This design was run with modified .lib files in place of the original ASAP7 PDK's. Gate delays, capacitances and power were changed (see the excerpt below), so these are not the results of the original ASAP7. The PDK's .lef, .gds and wire RC files are unchanged.

--- src/rtl/uart8_rx_controller.sv ---
// Sequencing and buffering controller for the 16x-oversampled 8-bit UART receiver.
// Turns level-held done/err into events, queues bytes, tracks errors and line idle.
module uart8_rx_controller #(
    parameter int FIFO_DEPTH         = 4,
    parameter int ERR_RECOVER_TICKS  = 64,
    parameter int RECOVER_LEN        = 2,
    parameter int IDLE_TIMEOUT_TICKS = 160
) (
    input  logic       clk,
    input  logic       rst,
    input  logic       enable,
    input  logic       rxBusy,
    input  logic       rxDone,
    input  logic       rxErr,
    input  logic [7:0] rxData,
    output logic       rxEn,
    output logic [7:0] dataOut,
    output logic       dataValid,
    input  logic       dataReady,
    output logic       overflow,
    output logic [7:0] errCount,
    input  logic       clearStatus,
    output logic       idle
);

    localparam int PW = $clog2(FIFO_DEPTH);
    localparam int CW = PW + 1;
    localparam int EW = $clog2(ERR_RECOVER_TICKS + 1);
    localparam int RW = $clog2(RECOVER_LEN + 1);
    localparam int IW = $clog2(IDLE_TIMEOUT_TICKS + 1);

    localparam logic [EW-1:0] ERR_LAST  = EW'(ERR_RECOVER_TICKS - 1);
    localparam logic [RW-1:0] REC_LAST  = RW'(RECOVER_LEN - 1);
    localparam logic [IW-1:0] IDLE_LAST = IW'(IDLE_TIMEOUT_TICKS - 1);
    localparam logic [CW-1:0] DEPTH     = CW'(FIFO_DEPTH);

    localparam logic [1:0] S_DISABLED = 2'd0;
    localparam logic [1:0] S_ENABLING = 2'd1;
    localparam logic [1:0] S_RUN      = 2'd2;
    localparam logic [1:0] S_RECOVER  = 2'd3;

    logic [1:0]    state;
    logic [1:0]    state_next;
    logic [7:0]    mem [FIFO_DEPTH];
    logic [PW-1:0] wr_ptr;
    logic [PW-1:0] rd_ptr;
    logic [CW-1:0] count;
    logic          done_q;
    logic          err_q;
    logic [EW-1:0] err_run;
    logic [RW-1:0] rec_cnt;
    logic [IW-1:0] idle_cnt;
    logic          idle_armed;

    logic in_run;
    logic push_evt;
    logic err_evt;
    logic err_hit;
    logic full;
    logic pop;
    logic push_ok;
    logic drop;

    assign in_run    = (state == S_RUN);
    assign rxEn      = (state == S_ENABLING) || in_run;
    assign push_evt  = in_run && rxDone && !done_q;
    assign err_evt   = in_run && rxErr && !err_q;
    assign err_hit   = in_run && rxErr && (err_run == ERR_LAST);
    assign full      = (count == DEPTH);
    assign dataValid = (count != '0);
    assign pop       = dataValid && dataReady;
    assign push_ok   = push_evt && (!full || pop);
    assign drop      = push_evt && full && !pop;
    assign dataOut   = dataValid ? mem[rd_ptr] : 8'h00;

    always_comb begin
        state_next = state;
        if (!enable) begin
            state_next = S_DISABLED;
        end else begin
            case (state)
                S_DISABLED: state_next = S_ENABLING;
                S_ENABLING: state_next = S_RUN;
                S_RUN:      if (err_hit) state_next = S_RECOVER;
                S_RECOVER:  if (rec_cnt == REC_LAST) state_next = S_ENABLING;
                default:    state_next = S_DISABLED;
            endcase
        end
    end

    always_ff @(posedge clk) begin
        if (rst) begin
            state      <= S_DISABLED;
            wr_ptr     <= '0;
            rd_ptr     <= '0;
            count      <= '0;
            done_q     <= 1'b0;
            err_q      <= 1'b0;
            err_run    <= '0;
            rec_cnt    <= '0;
            idle_cnt   <= '0;
            idle_armed <= 1'b0;
            idle       <= 1'b0;
            overflow   <= 1'b0;
            errCount   <= 8'h00;
            for (int i = 0; i < FIFO_DEPTH; i++) begin
                mem[i] <= 8'h00;
            end
        end else begin
            state  <= state_next;
            // Masking with rxEn keeps a level held across a disable from re-firing.
            done_q <= rxEn && rxDone;
            err_q  <= rxEn && rxErr;

            if (in_run && rxErr && state_next == S_RUN) begin
                err_run <= err_run + 1'b1;
            end else begin
                err_run <= '0;
            end

            if (state == S_RECOVER && state_next == S_RECOVER) begin
                rec_cnt <= rec_cnt + 1'b1;
            end else begin
                rec_cnt <= '0;
            end

            if (push_ok) begin
                mem[wr_ptr] <= rxData;
                wr_ptr      <= wr_ptr + 1'b1;
            end
            if (pop) begin
                rd_ptr <= rd_ptr + 1'b1;
            end
            case ({push_ok, pop})
                2'b10:   count <= count + 1'b1;
                2'b01:   count <= count - 1'b1;
                default: count <= count;
            endcase

            if (clearStatus) begin
                overflow <= drop;
            end else if (drop) begin
                overflow <= 1'b1;
            end

            if (clearStatus) begin
                errCount <= {7'b0, err_evt};
            end else if (err_evt && errCount != 8'hFF) begin
                errCount <= errCount + 1'b1;
            end

            idle <= 1'b0;
            if (push_ok) begin
                idle_armed <= 1'b1;
                idle_cnt   <= '0;
            end else if (!in_run) begin
                idle_armed <= 1'b0;
                idle_cnt   <= '0;
            end else if (idle_armed) begin
                if (rxBusy) begin
                    idle_cnt <= '0;
                end else if (idle_cnt == IDLE_LAST) begin
                    idle       <= 1'b1;
                    idle_armed <= 1'b0;
                    idle_cnt   <= '0;
                end else begin
                    idle_cnt <= idle_cnt + 1'b1;
                end
            end
        end
    end

endmodule

--- config.mk ---
export PLATFORM = asap7
export DESIGN_NAME = uart8_rx_controller
export DESIGN_NICKNAME = d
export VERILOG_FILES = /design/src/rtl/uart8_rx_controller.sv
export SDC_FILE = /design/constraint.sdc
export NUM_CORES = 1
export LEC_CHECK = 0
export ABC_AREA = 1
export BUFFER_PORTS_ARGS = -buffer_cell BUFx2_ASAP7_75t_R
export CORE_MARGIN = 1
export CORE_UTILIZATION = 30
export CORNER = WC
export CTS_BUF_LIST = BUFx8_ASAP7_75t_R BUFx16f_ASAP7_75t_R
export DETAILED_ROUTE_END_ITERATION = 10
export PLACE_DENSITY = 0.47
export SYNTH_ARGS = -nofsm -noshare
export SYNTH_HDL_FRONTEND = slang
export SYNTH_SLANG_ARGS = --single-unit
export WC_NLDM_LIB_FILES = /design/modified/asap7sc7p5t_AO_RVT_SS_nldm_211120.lib /design/modified/asap7sc7p5t_INVBUF_RVT_SS_nldm_220122.lib /design/modified/asap7sc7p5t_OA_RVT_SS_nldm_211120.lib /design/modified/asap7sc7p5t_SIMPLE_RVT_SS_nldm_211120.lib /design/modified/asap7sc7p5t_SEQ_RVT_SS_nldm_220123.lib
--- constraint.sdc ---
# times in ps, capacitances in fF
create_clock -name clk -period 306 [get_ports clk]
set_input_delay 15.3 -clock clk [delete_from_list [all_inputs] [get_ports clk]]
set_output_delay 15.3 -clock clk [all_outputs]
set_load 0.5 [all_outputs]
--- asap7_excerpts/config.mk ---
# From asap7/config.mk (excerpt)
# A value set with ?= is a default, which the design's own settings replace.
export DONT_USE_CELLS          = *x1p*_ASAP7* *xp*_ASAP7*
export DONT_USE_CELLS          += SDF* ICG*
export PLACE_DENSITY ?= 0.60
export MIN_ROUTING_LAYER       ?= M2
export MIN_CLK_ROUTING_LAYER   ?= M4
export MAX_ROUTING_LAYER       ?= M7
--- asap7_excerpts/tech.lef ---
# From asap7/lef/asap7_tech_1x_201209.lef (excerpt)
LAYER M2
  TYPE ROUTING ;
  DIRECTION HORIZONTAL ;
  WIDTH 0.018 ;
  PITCH 0.045 0.036 ;
END M2
LAYER M3
  TYPE ROUTING ;
  DIRECTION VERTICAL ;
  PITCH 0.036 ;
  WIDTH 0.018 ;
END M3
LAYER M4
  TYPE ROUTING ;
  DIRECTION HORIZONTAL ;
  PITCH 0.048 ;
  WIDTH 0.024 ;
END M4
LAYER M5
  TYPE ROUTING ;
  DIRECTION VERTICAL ;
  PITCH 0.048 ;
  WIDTH 0.024 ;
END M5
LAYER M6
  TYPE ROUTING ;
  DIRECTION HORIZONTAL ;
  PITCH 0.064 ;
  WIDTH 0.032 ;
END M6
LAYER M7
  TYPE ROUTING ;
  DIRECTION VERTICAL ;
  PITCH 0.064 ;
  WIDTH 0.032 ;
  TYPE ROUTING ;
  DIRECTION VERTICAL ;
END M7
# From asap7/lef/asap7sc7p5t_28_R_1x_220121a.lef (excerpt)
SITE asap7sc7p5t
  CLASS CORE ;
  SIZE 0.054 BY 0.270 ;
END asap7sc7p5t
--- asap7_excerpts/setRC.tcl ---
# From asap7/setRC.tcl (excerpt)
# Resistance in kohm and capacitance in fF, per um of wire. Final timing uses extracted values instead.
set_layer_rc -layer M2 -resistance 4.62311E-02 -capacitance 1.84542E-01
set_layer_rc -layer M3 -resistance 3.63251E-02 -capacitance 1.53955E-01
set_layer_rc -layer M4 -resistance 2.03083E-02 -capacitance 1.89434E-01
set_layer_rc -layer M5 -resistance 1.93005E-02 -capacitance 1.71593E-01
set_layer_rc -layer M6 -resistance 1.18619E-02 -capacitance 1.76146E-01
set_layer_rc -layer M7 -resistance 1.25311E-02 -capacitance 1.47030E-01
set_wire_rc -signal -resistance 3.23151E-02 -capacitance 1.73323E-01
set_wire_rc -clock -resistance 5.13971E-02 -capacitance 1.44549E-01
--- asap7_excerpts/modified/cells.lib ---
/* modified .lib (not the original values) */
/* An excerpt, not the whole library; the values are the modified ones that the flow read. It holds,
   for a selection of cell families, the type with the most instances after synthesis of the first
   run. Some cells of the worst setup path after synthesis of the first run are included. Delay
   tables are given for some arcs of that path, cut to the rows and columns near its slews and
   loads. Of an arc's conditions, only those that set its delay on the path are kept. The other
   tables are samples, cut to their first index points. Units and nominal conditions, the same in
   each file, are given once. Other cells, attributes and tables are omitted. */
/* /design/modified/asap7sc7p5t_AO_RVT_SS_nldm_211120.lib (modified) */
library (asap7sc7p5t_AO_RVT_SS_nldm_211120) {
  delay_model : table_lookup;
  capacitive_load_unit (1,ff);
  leakage_power_unit : "1pW";
  time_unit : "1ps";
  voltage_unit : "1V";
  input_threshold_pct_fall : 50;
  input_threshold_pct_rise : 50;
  nom_voltage : 0.63;
  output_threshold_pct_fall : 50;
  output_threshold_pct_rise : 50;
  slew_lower_threshold_pct_fall : 10;
  slew_lower_threshold_pct_rise : 10;
  slew_upper_threshold_pct_fall : 90;
  slew_upper_threshold_pct_rise : 90;
  lu_table_template (delay_template_7x7_x1) {
    variable_1 : input_net_transition;
    variable_2 : total_output_net_capacitance;
  }
  cell (AO21x1_ASAP7_75t_R) {
    area : 0.08748;
    leakage_power () {
      value : 1755.13;
    }
    pin (Y) {
      direction : output;
      function : "(A1 * A2) + (B)";
      timing () {
        related_pin : "A1";
        timing_sense : positive_unate;
        timing_type : combinational;
        cell_rise (delay_template_7x7_x1) {
          index_1 ("5, 10, 20");
          index_2 ("0.72, 1.44, 2.88");
          values ( \
            "24.0398, 29.1553, 38.5801", \
            "25.27, 30.3885, 39.8119", \
            "27.6493, 32.7345, 42.161" \
          );
        }
      }
    }
    pin (A1) {
      direction : input;
      capacitance : 0.550521;
      rise_capacitance : 0.550521;
      fall_capacitance : 0.542554;
    }
    pin (A2) {
      direction : input;
      capacitance : 0.56523;
      rise_capacitance : 0.564975;
      fall_capacitance : 0.56523;
    }
    pin (B) {
      direction : input;
      capacitance : 0.566181;
      rise_capacitance : 0.562115;
      fall_capacitance : 0.566181;
    }
  }
}
/* /design/modified/asap7sc7p5t_INVBUF_RVT_SS_nldm_220122.lib (modified) */
library (asap7sc7p5t_INVBUF_RVT_SS_nldm_211120) {
  lu_table_template (delay_template_7x7_x1) {
    variable_1 : input_net_transition;
    variable_2 : total_output_net_capacitance;
  }
  cell (BUFx2_ASAP7_75t_R) {
    area : 0.0729;
    leakage_power () {
      value : 1527.58;
    }
    pin (Y) {
      direction : output;
      function : "A";
    }
    pin (A) {
      direction : input;
      capacitance : 0.450785;
      rise_capacitance : 0.450785;
      fall_capacitance : 0.450674;
    }
  }
  cell (BUFx6f_ASAP7_75t_R) {
    area : 0.1458;
    pin (Y) {
      direction : output;
      function : "A";
      timing () {
        related_pin : "A";
        timing_sense : positive_unate;
        timing_type : combinational;
        cell_rise (delay_template_7x7_x1) {
          index_1 ("80, 160, 320");
          index_2 ("2.88, 5.76, 11.52");
          values ( \
            "30.2135, 33.0408, 37.9768", \
            "39.6373, 42.6948, 47.7805", \
            "52.0378, 55.7008, 61.1728" \
          );
        }
      }
    }
    pin (A) {
      direction : input;
      capacitance : 0.996124;
      rise_capacitance : 0.996124;
      fall_capacitance : 0.995038;
    }
  }
  cell (INVx1_ASAP7_75t_R) {
    area : 0.04374;
    leakage_power () {
      value : 438.438;
    }
    pin (Y) {
      direction : output;
      function : "!A";
    }
    pin (A) {
      direction : input;
      capacitance : 0.671369;
      rise_capacitance : 0.671369;
      fall_capacitance : 0.67061;
    }
  }
  cell (INVx2_ASAP7_75t_R) {
    area : 0.05832;
    pin (Y) {
      direction : output;
      function : "!A";
      timing () {
        related_pin : "A";
        timing_sense : negative_unate;
        timing_type : combinational;
        cell_rise (delay_template_7x7_x1) {
          index_1 ("20, 40");
          index_2 ("1.44, 2.88, 5.76");
          values ( \
            "11.1111, 14.9293, 22.0749", \
            "14.7099, 20.053, 27.8467" \
          );
        }
      }
    }
    pin (A) {
      direction : input;
      capacitance : 1.28686;
      rise_capacitance : 1.28686;
      fall_capacitance : 1.28487;
    }
  }
}
/* /design/modified/asap7sc7p5t_OA_RVT_SS_nldm_211120.lib (modified) */
library (asap7sc7p5t_OA_RVT_SS_nldm_211120) {
  lu_table_template (delay_template_7x7_x1) {
    variable_1 : input_net_transition;
    variable_2 : total_output_net_capacitance;
  }
  power_lut_template (power_template_7x7_x1) {
    variable_1 : input_transition_time;
    variable_2 : total_output_net_capacitance;
  }
  cell (OAI21x1_ASAP7_75t_R) {
    area : 0.11664;
    leakage_power () {
      value : 1221.89;
    }
    pin (Y) {
      direction : output;
      function : "(!A1 * !A2) + (!B)";
      timing () {
        related_pin : "B";
        timing_sense : negative_unate;
        timing_type : combinational;
        when : "(!A1 * A2)";
        cell_rise (delay_template_7x7_x1) {
          index_1 ("5, 10, 20");
          index_2 ("0.72, 1.44");
          values ( \
            "6.96413, 9.05003", \
            "8.50178, 10.5777", \
            "11.1579, 13.6837" \
          );
        }
      }
      internal_power () {
        related_pin : "B";
        when : "(!A1 * A2)";
        rise_power (power_template_7x7_x1) {
          index_1 ("5, 10, 20");
          index_2 ("0.72, 1.44, 2.88");
          values ( \
            "0.179616, 0.181863, 0.183835", \
            "0.176423, 0.178666, 0.181845", \
            "0.172118, 0.175139, 0.177258" \
          );
        }
      }
    }
    pin (A1) {
      direction : input;
      capacitance : 0.802027;
      rise_capacitance : 0.802027;
      fall_capacitance : 0.794414;
    }
    pin (A2) {
      direction : input;
      capacitance : 0.682006;
      rise_capacitance : 0.682006;
      fall_capacitance : 0.680549;
    }
    pin (B) {
      direction : input;
      capacitance : 0.910697;
      rise_capacitance : 0.909979;
      fall_capacitance : 0.910697;
    }
  }
}
/* /design/modified/asap7sc7p5t_SIMPLE_RVT_SS_nldm_211120.lib (modified) */
library (asap7sc7p5t_SIMPLE_RVT_SS_nldm_211120) {
  lu_table_template (delay_template_7x7_x1) {
    variable_1 : input_net_transition;
    variable_2 : total_output_net_capacitance;
  }
  power_lut_template (power_template_7x7_x1) {
    variable_1 : input_transition_time;
    variable_2 : total_output_net_capacitance;
  }
  cell (AND3x1_ASAP7_75t_R) {
    area : 0.08748;
    leakage_power () {
      value : 980.07;
    }
    pin (Y) {
      direction : output;
      function : "(A * B * C)";
      timing () {
        related_pin : "A";
        timing_sense : positive_unate;
        timing_type : combinational;
        cell_rise (delay_template_7x7_x1) {
          index_1 ("5, 10");
          index_2 ("0.72, 1.44");
          values ( \
            "21.0359, 24.8627", \
            "21.83, 25.6342" \
          );
        }
      }
    }
    pin (A) {
      direction : input;
      capacitance : 0.477341;
      rise_capacitance : 0.47593;
      fall_capacitance : 0.477341;
    }
    pin (B) {
      direction : input;
      capacitance : 0.444686;
      rise_capacitance : 0.444686;
      fall_capacitance : 0.436726;
    }
    pin (C) {
      direction : input;
      capacitance : 0.443998;
      rise_capacitance : 0.443998;
      fall_capacitance : 0.434501;
    }
  }
  cell (NAND2x1_ASAP7_75t_R) {
    area : 0.08748;
    leakage_power () {
      value : 775.124;
    }
    pin (Y) {
      direction : output;
      function : "(!A) + (!B)";
      timing () {
        related_pin : "B";
        timing_sense : negative_unate;
        timing_type : combinational;
        cell_rise (delay_template_7x7_x1) {
          index_1 ("20, 40, 80");
          index_2 ("1.44, 2.88");
          values ( \
            "15.6238, 22.3068", \
            "20.5714, 27.4557", \
            "27.5185, 36.8378" \
          );
        }
        cell_fall (delay_template_7x7_x1) {
          index_1 ("5, 10, 20, 40");
          index_2 ("0.72, 1.44, 2.88");
          values ( \
            "6.33398, 8.6065, 13.1164", \
            "7.48713, 9.74099, 14.1899", \
            "9.55661, 12.1248, 16.5709", \
            "12.3355, 15.8623, 21.4143" \
          );
        }
      }
      internal_power () {
        related_pin : "B";
        rise_power (power_template_7x7_x1) {
          index_1 ("5, 10");
          index_2 ("0.72, 1.44, 2.88");
          values ( \
            "0.131609, 0.135725, 0.13872", \
            "0.126204, 0.131358, 0.134928" \
          );
        }
      }
    }
    pin (A) {
      direction : input;
      capacitance : 0.82316;
      rise_capacitance : 0.82316;
      fall_capacitance : 0.794254;
    }
    pin (B) {
      direction : input;
      capacitance : 0.822755;
      rise_capacitance : 0.822673;
      fall_capacitance : 0.822755;
    }
  }
  cell (NOR2x1_ASAP7_75t_R) {
    area : 0.08748;
    leakage_power () {
      value : 865.619;
    }
    pin (Y) {
      direction : output;
      function : "(!A * !B)";
      timing () {
        related_pin : "A";
        timing_sense : negative_unate;
        timing_type : combinational;
        cell_fall (delay_template_7x7_x1) {
          index_1 ("40, 80, 160");
          index_2 ("0.72, 1.44");
          values ( \
            "22.7124, 27.2111", \
            "31.279, 37.3255", \
            "43.5057, 51.8484" \
          );
        }
      }
    }
    pin (A) {
      direction : input;
      capacitance : 0.883793;
      rise_capacitance : 0.858306;
      fall_capacitance : 0.883793;
    }
    pin (B) {
      direction : input;
      capacitance : 0.898315;
      rise_capacitance : 0.898315;
      fall_capacitance : 0.896695;
    }
  }
  cell (OR2x2_ASAP7_75t_R) {
    area : 0.08748;
    leakage_power () {
      value : 1387.4;
    }
    pin (Y) {
      direction : output;
      function : "(A) + (B)";
      timing () {
        related_pin : "A";
        timing_sense : positive_unate;
        timing_type : combinational;
        cell_rise (delay_template_7x7_x1) {
          index_1 ("5, 10");
          index_2 ("1.44, 2.88");
          values ( \
            "23.0591, 27.7495", \
            "24.7237, 29.4097" \
          );
        }
      }
    }
    pin (A) {
      direction : input;
      capacitance : 0.364236;
      rise_capacitance : 0.357775;
      fall_capacitance : 0.364236;
    }
    pin (B) {
      direction : input;
      capacitance : 0.374852;
      rise_capacitance : 0.374852;
      fall_capacitance : 0.374078;
    }
  }
  cell (XOR2x2_ASAP7_75t_R) {
    area : 0.16038;
    leakage_power () {
      value : 3324.45;
    }
    pin (Y) {
      direction : output;
      function : "(A * !B) + (!A * B)";
      timing () {
        related_pin : "A";
        timing_sense : positive_unate;
        timing_type : combinational;
        when : "!B";
        cell_rise (delay_template_7x7_x1) {
          index_1 ("5, 10, 20");
          index_2 ("1.44, 2.88, 5.76");
          values ( \
            "38.228, 45.2938, 57.4682", \
            "39.9136, 46.9644, 59.1302", \
            "42.8174, 49.8679, 62.0141" \
          );
        }
      }
    }
    pin (A) {
      direction : input;
      capacitance : 0.771002;
      rise_capacitance : 0.712991;
      fall_capacitance : 0.771002;
    }
    pin (B) {
      direction : input;
      capacitance : 0.820052;
      rise_capacitance : 0.820052;
      fall_capacitance : 0.812768;
    }
  }
}
/* /design/modified/asap7sc7p5t_SEQ_RVT_SS_nldm_220123.lib (modified) */
library (asap7sc7p5t_SEQ_RVT_SS_nldm_220123) {
  lu_table_template (delay_template_7x7) {
    variable_1 : input_net_transition;
    variable_2 : total_output_net_capacitance;
  }
  power_lut_template (passive_power_template_7x1) {
    variable_1 : input_transition_time;
  }
  cell (DFFHQNx1_ASAP7_75t_R) {
    area : 0.2916;
    leakage_power () {
      value : 2864.9;
    }
    pin (QN) {
      direction : output;
      function : "IQN";
      timing () {
        related_pin : "CLK";
        timing_sense : non_unate;
        timing_type : rising_edge;
        cell_rise (delay_template_7x7) {
          index_1 ("5, 10");
          index_2 ("2.88, 5.76");
          values ( \
            "70.347, 87.0248", \
            "71.7751, 88.45" \
          );
        }
      }
    }
    pin (CLK) {
      direction : input;
      capacitance : 0.366243;
      rise_capacitance : 0.366185;
      fall_capacitance : 0.366243;
      internal_power () {
        when : "(!D * !QN)";
        fall_power (passive_power_template_7x1) {
          index_1 ("5, 10, 20");
          values ( \
            "0.406172, 0.404279, 0.400592" \
          );
        }
      }
    }
    pin (D) {
      direction : input;
      capacitance : 0.430275;
      rise_capacitance : 0.430275;
      fall_capacitance : 0.425299;
    }
    ff (IQN,IQNN) {
      clocked_on : "CLK";
      next_state : "!D";
    }
  }
}
The following results are with the modified .lib, not the original.
== Cells and area after synthesis of the first run, for the excerpt's cell types ==
{| class="wikitable"
|+ Instances and area
! library cell !! number !! total area (sq um)
|-
| DFFHQNx1 || 73 || 21.287
|-
| NAND2x1 || 63 || 5.511
|-
| OAI21x1 || 47 || 5.482
|-
| INVx1 || 45 || 1.968
|-
| AND3x1 || 36 || 3.149
|-
| AO21x1 || 35 || 3.062
|-
| NOR2x1 || 13 || 1.137
|-
| XOR2x2 || 9 || 1.443
|-
| BUFx2 || 9 || 0.656
|-
| OR2x2 || 2 || 0.175
|-
| INVx2 || 2 || 0.117
|-
| BUFx6f || 1 || 0.146
|-
| types not in the excerpt (12) || 77 || 9.550
|-
| all cells || 412 || 53.684
|}

== Worst setup path after synthesis of the first run, arc by arc ==
No wires, ideal clock.

* Path type: register -> register
* Launch clock arrival: 0.0 ps

{| class="wikitable"
|+ Arc by arc
! library cell !! arc !! transitions !! input slew (ps) !! load (fF) !! cell delay (ps)
|-
| DFFHQNx1 || CLK -> QN || rise -> rise || 0.0 || 3.18 || 70.6
|-
| NOR2x1 || A -> Y || rise -> fall || 49.6 || 0.82 || 25.5
|-
| NAND2x1 || B -> Y || fall -> rise || 24.0 || 2.71 || 22.5
|-
| NAND2x2 || A -> Y || rise -> fall || 34.3 || 4.46 || 17.4
|-
| INVx2 || A -> Y || fall -> rise || 20.6 || 2.52 || 14.1
|-
| NAND2x2 || B -> Y || rise -> fall || 17.5 || 2.78 || 11.5
|-
| OAI21x1 || A2 -> Y || fall -> rise || 14.1 || 6.75 || 47.5
|-
| BUFx6f || A -> Y || rise -> rise || 89.6 || 7.42 || 35.6
|-
| NAND2x1 || B -> Y || rise -> fall || 18.9 || 0.91 || 10.0
|-
| OAI21x1 || B -> Y || fall -> rise || 10.8 || 0.43 || 7.9
|}

* Data arrival time: 262.7 ps
* Required time: 282.3 ps
* Setup slack: 19.6 ps

The following results are with the modified .lib, not the original.
==> summary.md, run 1 <==
| Metric | Value |
|---|---|
| Routed wirelength normalized by instance count | 1.67 um |
| Initial detailed-routing violation count | 51 |
| Overall track demand over capacity in global routing | 5.31% |
| Synth Net Count | 428 |
| Critical Path Sink Type | output port |
| Finished Core Util | 35.6% |
| Cells after Synth | 412 |
| Vias | 3477 |
| Maximum clock skew at final layout | 2.69 ps |
| Net load switching power | 165 uW |
| Count of antenna-violating nets left after detailed routing | 0 |
| Outcome | complete, no violations |
| Setup Buffers After CTS | 0 |
| Period utilization | 95.6% |
| Fin Hold WS | 5.41 ps |
| Die area | 236 um^2 |
| Synthesis Warnings | 1 |
| Placement row count | 49 |
| Count of buffers from port buffering | 35 |
| Synthesis-stage register bit count | 73 |
| Worst min-delay path category | in2reg |
| List of cells traversed by the critical path | BUFx3, AO21x1, AO21x1, AOI21x1, BUFx2 |
| Final wirelength | 959 um |
| Peak supply drop | 1.90 mV |
| Critical Path Max Stage Delay | 67 ps |
| Comb power frac | 24.6% |
| Nature of the critical path startpoint | flip-flop |
| Number of nets in the layout | 487 |
| Setup-failing EPs final | 0 |
| Internal Pwr Total | 343 uW |
| Most common cell after layout, fill and taps aside | DFFHQNx1_ASAP7_75t_R |
| Starting Density | 30.4% |
| Router iterations before antenna repair | 2 |
| Power per cell area | 8110 mW/mm^2 |
| Detailed-route vias per instance | 6.06 |
| First-pass GRT wire length | 1.57 mm |
| Unrepaired setup endpoints after global routing | false |
| Proportion of synthesized chip area in sequential cells | 39.7% |
| Max Cap Violations | 0 |
| Clock tree buffer depth | 2 |
| Die span in y | 15.4 um |
| Synthesized area per cell | 0.130 um^2 |
| Clk slew on worst S/H paths | 16 ps |
| CTS root buffer | BUFx8_ASAP7_75t_R |
| Post-placement setup slack | 29.5 ps |
| CTS Buf Count | 9 |
| Netlist area before placement | 53.7 um^2 |
| Share of post-route cells with drive strength above 1 | 24.8% |
| Setup_tns | 0 ps |
| Pin count of the biggest net entering global routing | 18 |
| Layout overhead on the synthesized area | 16.9% |
| Net switching fraction of the power | 32.4% |
| Clock latency at the later pin of the worst-skew pair | 51 ps |
| Leak | 0.620 uW |
| Die span in x | 15.4 um |
| Distinct cells, synth | 24 |
| Worst setup path class | reg2out |
| DPL Wire Length | 705 um |
| Max transition margin | 66.9% |
| Required time at the endpoint of the critical path | 291 ps |
| Post-route minimum period | 293 ps |
| Most used cells in the layout excluding fill and tap cells | 73 x DFFHQNx1_ASAP7_75t_R, 63 x NAND2x1_ASAP7_75t_R, 51 x BUFx2_ASAP7_75t_R |
| Vias in the first global route | 3418 |
| Most common cell on crit path | AO21x1_ASAP7_75t_R |
| Number of hold violations in the final report | 0 |
| Maximum operating frequency | 3.42 GHz |
| CP Max Fanout | 16 |
| Total grt overflow | 0 |
| Routability cong. | 0.523 |
| Crit path DAT | 277 ps |
| Clock power frac | 31.5% |
| Filler cells | 865 |
| Top-Level Pins | 36 |
| Maximum level of the CTS H-tree | 3 |
| CTS tree | done |
| Relative contribution of sequential cells to total power | 43.9% |
| Number of sinks driven by the clock tree | 73 |
| Max stage delay cell, worst path | DFFHQNx1_ASAP7_75t_R |
| Antenna Cells | 0 |
| DR DRC count | 0 |
| Final WS setup | 13.3 ps |
| Placeable core region | 176 um^2 |
| Actual slew at the worst max-slew pin | 106 ps |
| Max-slew violation total from the final report | 0 |
## cell type report
| class | count | area, um^2 | share of cell area [%] |
|---|---|---|---|
| multi-input combinational | 280 | 29.3 | 46.7 |
| sequential | 73 | 21.3 | 33.9 |
| timing repair buffer | 60 | 4.62 | 7.37 |
| tap | 98 | 2.86 | 4.55 |
| clock buffer | 11 | 2.22 | 3.53 |
| inverter | 47 | 2.11 | 3.37 |
| clock inverter | 5 | 0.321 | 0.511 |
## state kept, by name, indices dropped and copies added, names as in the netlist, 2 cells and up, named ones only
name      count
count         3
errCount      8
err_run       7
idle_cnt      8
mem          32
rd_ptr        2
rec_cnt       2
state         2
wr_ptr        2
## per-layer routing
metal  vias to the layer above  routed length [um]  track usage, %  part of all wire (%)
M2                        1874                 438            12.1                    46
M3                         100                 442            10.1                    46
M5                           0                  28            1.90                   2.9
M6                           0                   0               0                     0
M1                        1474                   -               -                     -
M7                           -                   0               0                     0
M4                          29                  49            1.77                   5.1
## synth_stat cells
cell | instances | share of area, %
OA21x2_ASAP7_75t_R | 1 | 0.19
AO21x1_ASAP7_75t_R | 35 | 5.7
AO32x1_ASAP7_75t_R | 1 | 0.22
OAI21x1_ASAP7_75t_R | 47 | 10
AND5x1_ASAP7_75t_R | 2 | 0.43
AND3x1_ASAP7_75t_R | 36 | 5.9
BUFx6f_ASAP7_75t_R | 1 | 0.27
NOR2x1_ASAP7_75t_R | 13 | 2.1
AO31x2_ASAP7_75t_R | 1 | 0.43
OR2x2_ASAP7_75t_R | 2 | 0.33
NAND3x1_ASAP7_75t_R | 26 | 7.8
AND2x2_ASAP7_75t_R | 22 | 3.6
BUFx2_ASAP7_75t_R | 9 | 1.2
AND4x1_ASAP7_75t_R | 2 | 0.38
INVx2_ASAP7_75t_R | 2 | 0.22
NAND2x1_ASAP7_75t_R | 63 | 10
XOR2x2_ASAP7_75t_R | 9 | 2.7
DFFHQNx1_ASAP7_75t_R | 73 | 40
OR3x1_ASAP7_75t_R | 2 | 0.33
NOR2x2_ASAP7_75t_R | 1 | 0.27
BUFx3_ASAP7_75t_R | 2 | 0.33
INVx1_ASAP7_75t_R | 45 | 3.7
NAND2x2_ASAP7_75t_R | 3 | 0.81
AOI21x1_ASAP7_75t_R | 14 | 3.0
## per-stage QoR
step | total power [uW] | instance area, um^2 | cells
after floorplan | 324 | 53.7 | 412
after global placement | 352 | 59.0 | 542
after detailed placement | 352 | 59.0 | 542
after CTS | 515 | 62.8 | 574
after global routing | 529 | 62.8 | 574
final | 509 | 62.8 | 574
## cell families after synthesis
family,share of synthesized area [%]
AND/OR/NAND/NOR,32.2
flip-flops,39.7
XOR/XNOR,2.69
buffers and inverters,5.70
AO/OA/AOI/OAI,19.8
## critical path: cells and delay by family, from the launching register on
kind / cells / cell delay (ps)
AOI/OAI and AO/OA: 3 / 94
buffers and inverters: 2 / 62
DFF: 1 / 67
## final timing paths
path,slack [ps],startpoint,endpoint,cells past startpoint
setup / recovery,13,flip-flop,dataOut[0],5
hold / removal,5,clearStatus,errCount[0]$_SDFFE_PP0P_,4
setup reg to reg,34,count[2]$_SDFFE_PP0P_,mem[2][2]$_SDFFCE_PN0P_,6
hold reg to reg,57,mem[0][1]$_SDFFCE_PN0P_,mem[0][1]$_SDFFCE_PN0P_,1
## timing repair
action / in CTS / in global routing
endpoints found under the hold margin: 27 / 0
hold buffers: 16 / 0
setup endpoints to repair: 8 / 0
gates resized for setup: 2 / 0
## power by group through the flow
stage / combinational, uW / sequential, uW / clock [uW]
finish: 125 / 223 / 160
global route: 134 / 224 / 172
CTS: 127 / 223 / 165
detailed placement: 124 / 229 / 0
global placement: 124 / 228 / 0
floorplan: 97.1 / 227 / 0
(Power assumes the default switching activity.)
==> run 2: changes to the inputs <==
Settings changed: PLACE_DENSITY 0.47 to 0.46.
Clock period 306 ps to 333 ps, I/O delays scaled along.
The following results are with the modified .lib, not the original.
==> run 2 against run 1 <==
  * Critical path depth decreased by 1
  * Non-clock buffer count unchanged
  * Routed wire length increased by 4.7%
  * First-iteration DRC count increased by 3.9%
  * Sequential cell count unchanged
  * Largest cell class unchanged
  * Largest power group unchanged
==> summary.md, run 2 (synthesis gave the netlist of run 1 again) <==
| Metric | Value |
|---|---|
| CTS tree | done |
| Resized Gates After CTS | 0 |
| Final wirelength | 1.00 mm |
| Worst Hold Endpoint | errCount[0]$_SDFFE_PP0P_ |
| Largest registers | mem: 32 flops, errCount: 8 flops, idle_cnt: 8 flops |
| Post-route minimum period | 301 ps |
| First-pass GRT wire length | 1.61 mm |
| Peak supply drop | 2.01 mV |
| Routed wirelength normalized by instance count | 1.75 um |
| Comb power frac | 25.3% |
| Most used cells in the layout excluding fill and tap cells | 73 x DFFHQNx1_ASAP7_75t_R, 63 x NAND2x1_ASAP7_75t_R, 51 x BUFx2_ASAP7_75t_R |
| HP Start | clearStatus |
| Clock power frac | 30.5% |
| Max-slew violation total from the final report | 0 |
| List of cells traversed by the critical path | INVx1, AO21x1, AOI21x1, BUFx2 |
| Placement row count | 49 |
| Relative contribution of sequential cells to total power | 44.2% |
| Die area | 236 um^2 |
| CTS root buffer | BUFx8_ASAP7_75t_R |
| Worst min-delay path category | in2reg |
| Maximum level of the CTS H-tree | 3 |
| CTS Buf Count | 9 |
| Worst reg2reg startpoint | count[2]$_SDFFE_PP0P_ |
| Count of antenna-violating nets left after detailed routing | 0 |
| Most common cell after layout, fill and taps aside | DFFHQNx1_ASAP7_75t_R |
| Number of hold violations in the final report | 0 |
| Reg-to-reg critical path endpoint | mem[2][7]$_SDFFCE_PN0P_ |
| Setup-failing EPs final | 0 |
| Post-CTS Hold Buffers | 16 |
| Filler-free cell count of the finished design | 574 |
| Count of buffers from port buffering | 35 |
| Detailed-route vias per instance | 6.20 |
| Period utilization | 90.4% |
| Leak | 0.608 uW |
| Number of nets in the layout | 487 |
| Nature of the critical path startpoint | flip-flop |
| Outcome | complete, no violations |
| Power per cell area | 7430 mW/mm^2 |
| Clock latency at the later pin of the worst-skew pair | 52 ps |
| Largest register FFs | 32 |
| Reg with most FFs | mem |
| Critical Path Sink Type | output port |
| Hold Path Stages | 4 |
| Unrepaired setup endpoints after global routing | false |
| Pin count of the biggest net entering global routing | 17 |
| Max stage delay cell, worst path | INVx1_ASAP7_75t_R |
| Max Cap Violations | 0 |
| Die span in x | 15.4 um |
| Number of placed instances, taps included | 542 |
| Critical Path Max Stage Delay | 73 ps |
| Maximum clock skew at final layout | 3.02 ps |
| Antenna Cells | 0 |
| Routability cong. | 0.530 |
| Net switching fraction of the power | 33.5% |
| Net load switching power | 155 uW |
| Vias | 3557 |
| DR DRC count | 0 |
| CP Max Fanout | 16 |
| Share of post-route cells with drive strength above 1 | 24.6% |
| Number of cells on the worst reg-to-reg path | 6 |
| Layout overhead on the synthesized area | 16.3% |
| Clock tree buffer depth | 2 |
| Number of sinks driven by the clock tree | 73 |
| Router iterations before antenna repair | 3 |
| Worst setup path class | reg2out |
| Required time at the endpoint of the critical path | 316 ps |
| Initial detailed-routing violation count | 53 |
| Setup_tns | 0 ps |
| Placeable core region | 176 um^2 |
| Clk slew on worst S/H paths | 17 ps |
| Worst setup slack for register-to-register paths | 36 ps |
| Total grt overflow | 0 |
| Internal Pwr Total | 308 uW |
| Maximum operating frequency | 3.32 GHz |
| Die span in y | 15.4 um |
| Actual slew at the worst max-slew pin | 151 ps |
| Vias in the first global route | 3427 |
| Crit path DAT | 285 ps |
| Top-Level Pins | 36 |
| Max transition margin | 52.8% |
| DPL Wire Length | 730 um |
| Overall track demand over capacity in global routing | 5.50% |
| Starting Density | 30.4% |
| Setup Buffers After CTS | 0 |
-- run 2: final cells by class --
type                            instances  area [um^2]
Clock buffer                           10         1.90
Clock inverter                          6        0.452
Fill cell                             868          114
Inverter                               47         2.08
Multi-Input combinational cell        280         29.3
Sequential cell                        73         21.3
Tap cell                               98         2.86
Timing Repair Buffer                   60         4.51
-- run 2: worst max-delay path by stage --
stage                     startpoint                 endpoint  slack (ps)
2_1_floorplan  count[2]$_SDFFE_PP0P_      mem[3][3]$_DFFE_PP_          47
3_3_place_gp     state[1]$_SDFF_PP0_  mem[2][0]$_SDFFCE_PN0P_          45
3_5_place_dp     state[1]$_SDFF_PP0_  mem[2][7]$_SDFFCE_PN0P_          40
4_1_cts                    flip-flop               dataOut[0]          27
5_1_grt                    flip-flop               dataOut[0]          14
6_report                   flip-flop               dataOut[0]          32
-- run 2: critical path, delay by kind of cell (launching register included) --
family                 cells  cell delay (ps)
buffers and inverters      2               96
AO/OA/AOI/OAI              2               74
flip-flops                 1               62
-- run 2: metrics by stage --
stage	cell area [um^2]	util [%]	total power (uW)	setup WS (ps)	hold WS, ps
detailed placement	58.9	33.4	327	39.6	35.6
CTS	62.4	35.4	469	26.9	3.83
global placement	58.9	33.4	327	44.9	36.0
floorplan	53.7	-	298	46.6	10.5
global route	62.4	35.4	483	14.4	4.32
finish	62.4	35.4	464	31.8	6.05
-- run 2: layer usage --
layer | wire length (um) | vias up | global-route usage [%]
M2 | 457 | 1931 | 12.8
M7 | 0 | - | 0
M1 | - | 1474 | -
M3 | 460 | 119 | 10.2
M6 | 0 | 0 | 0
M4 | 51 | 33 | 1.70
M5 | 35 | 0 | 2.23
-- run 2: power groups by stage --
stage	Combinational [uW]	Clock [uW]	Sequential (uW)
global placement	117	0	210
detailed placement	117	0	210
global route	125	152	205
finish	117	142	205
floorplan	89.2	0	209
CTS	119	145	205
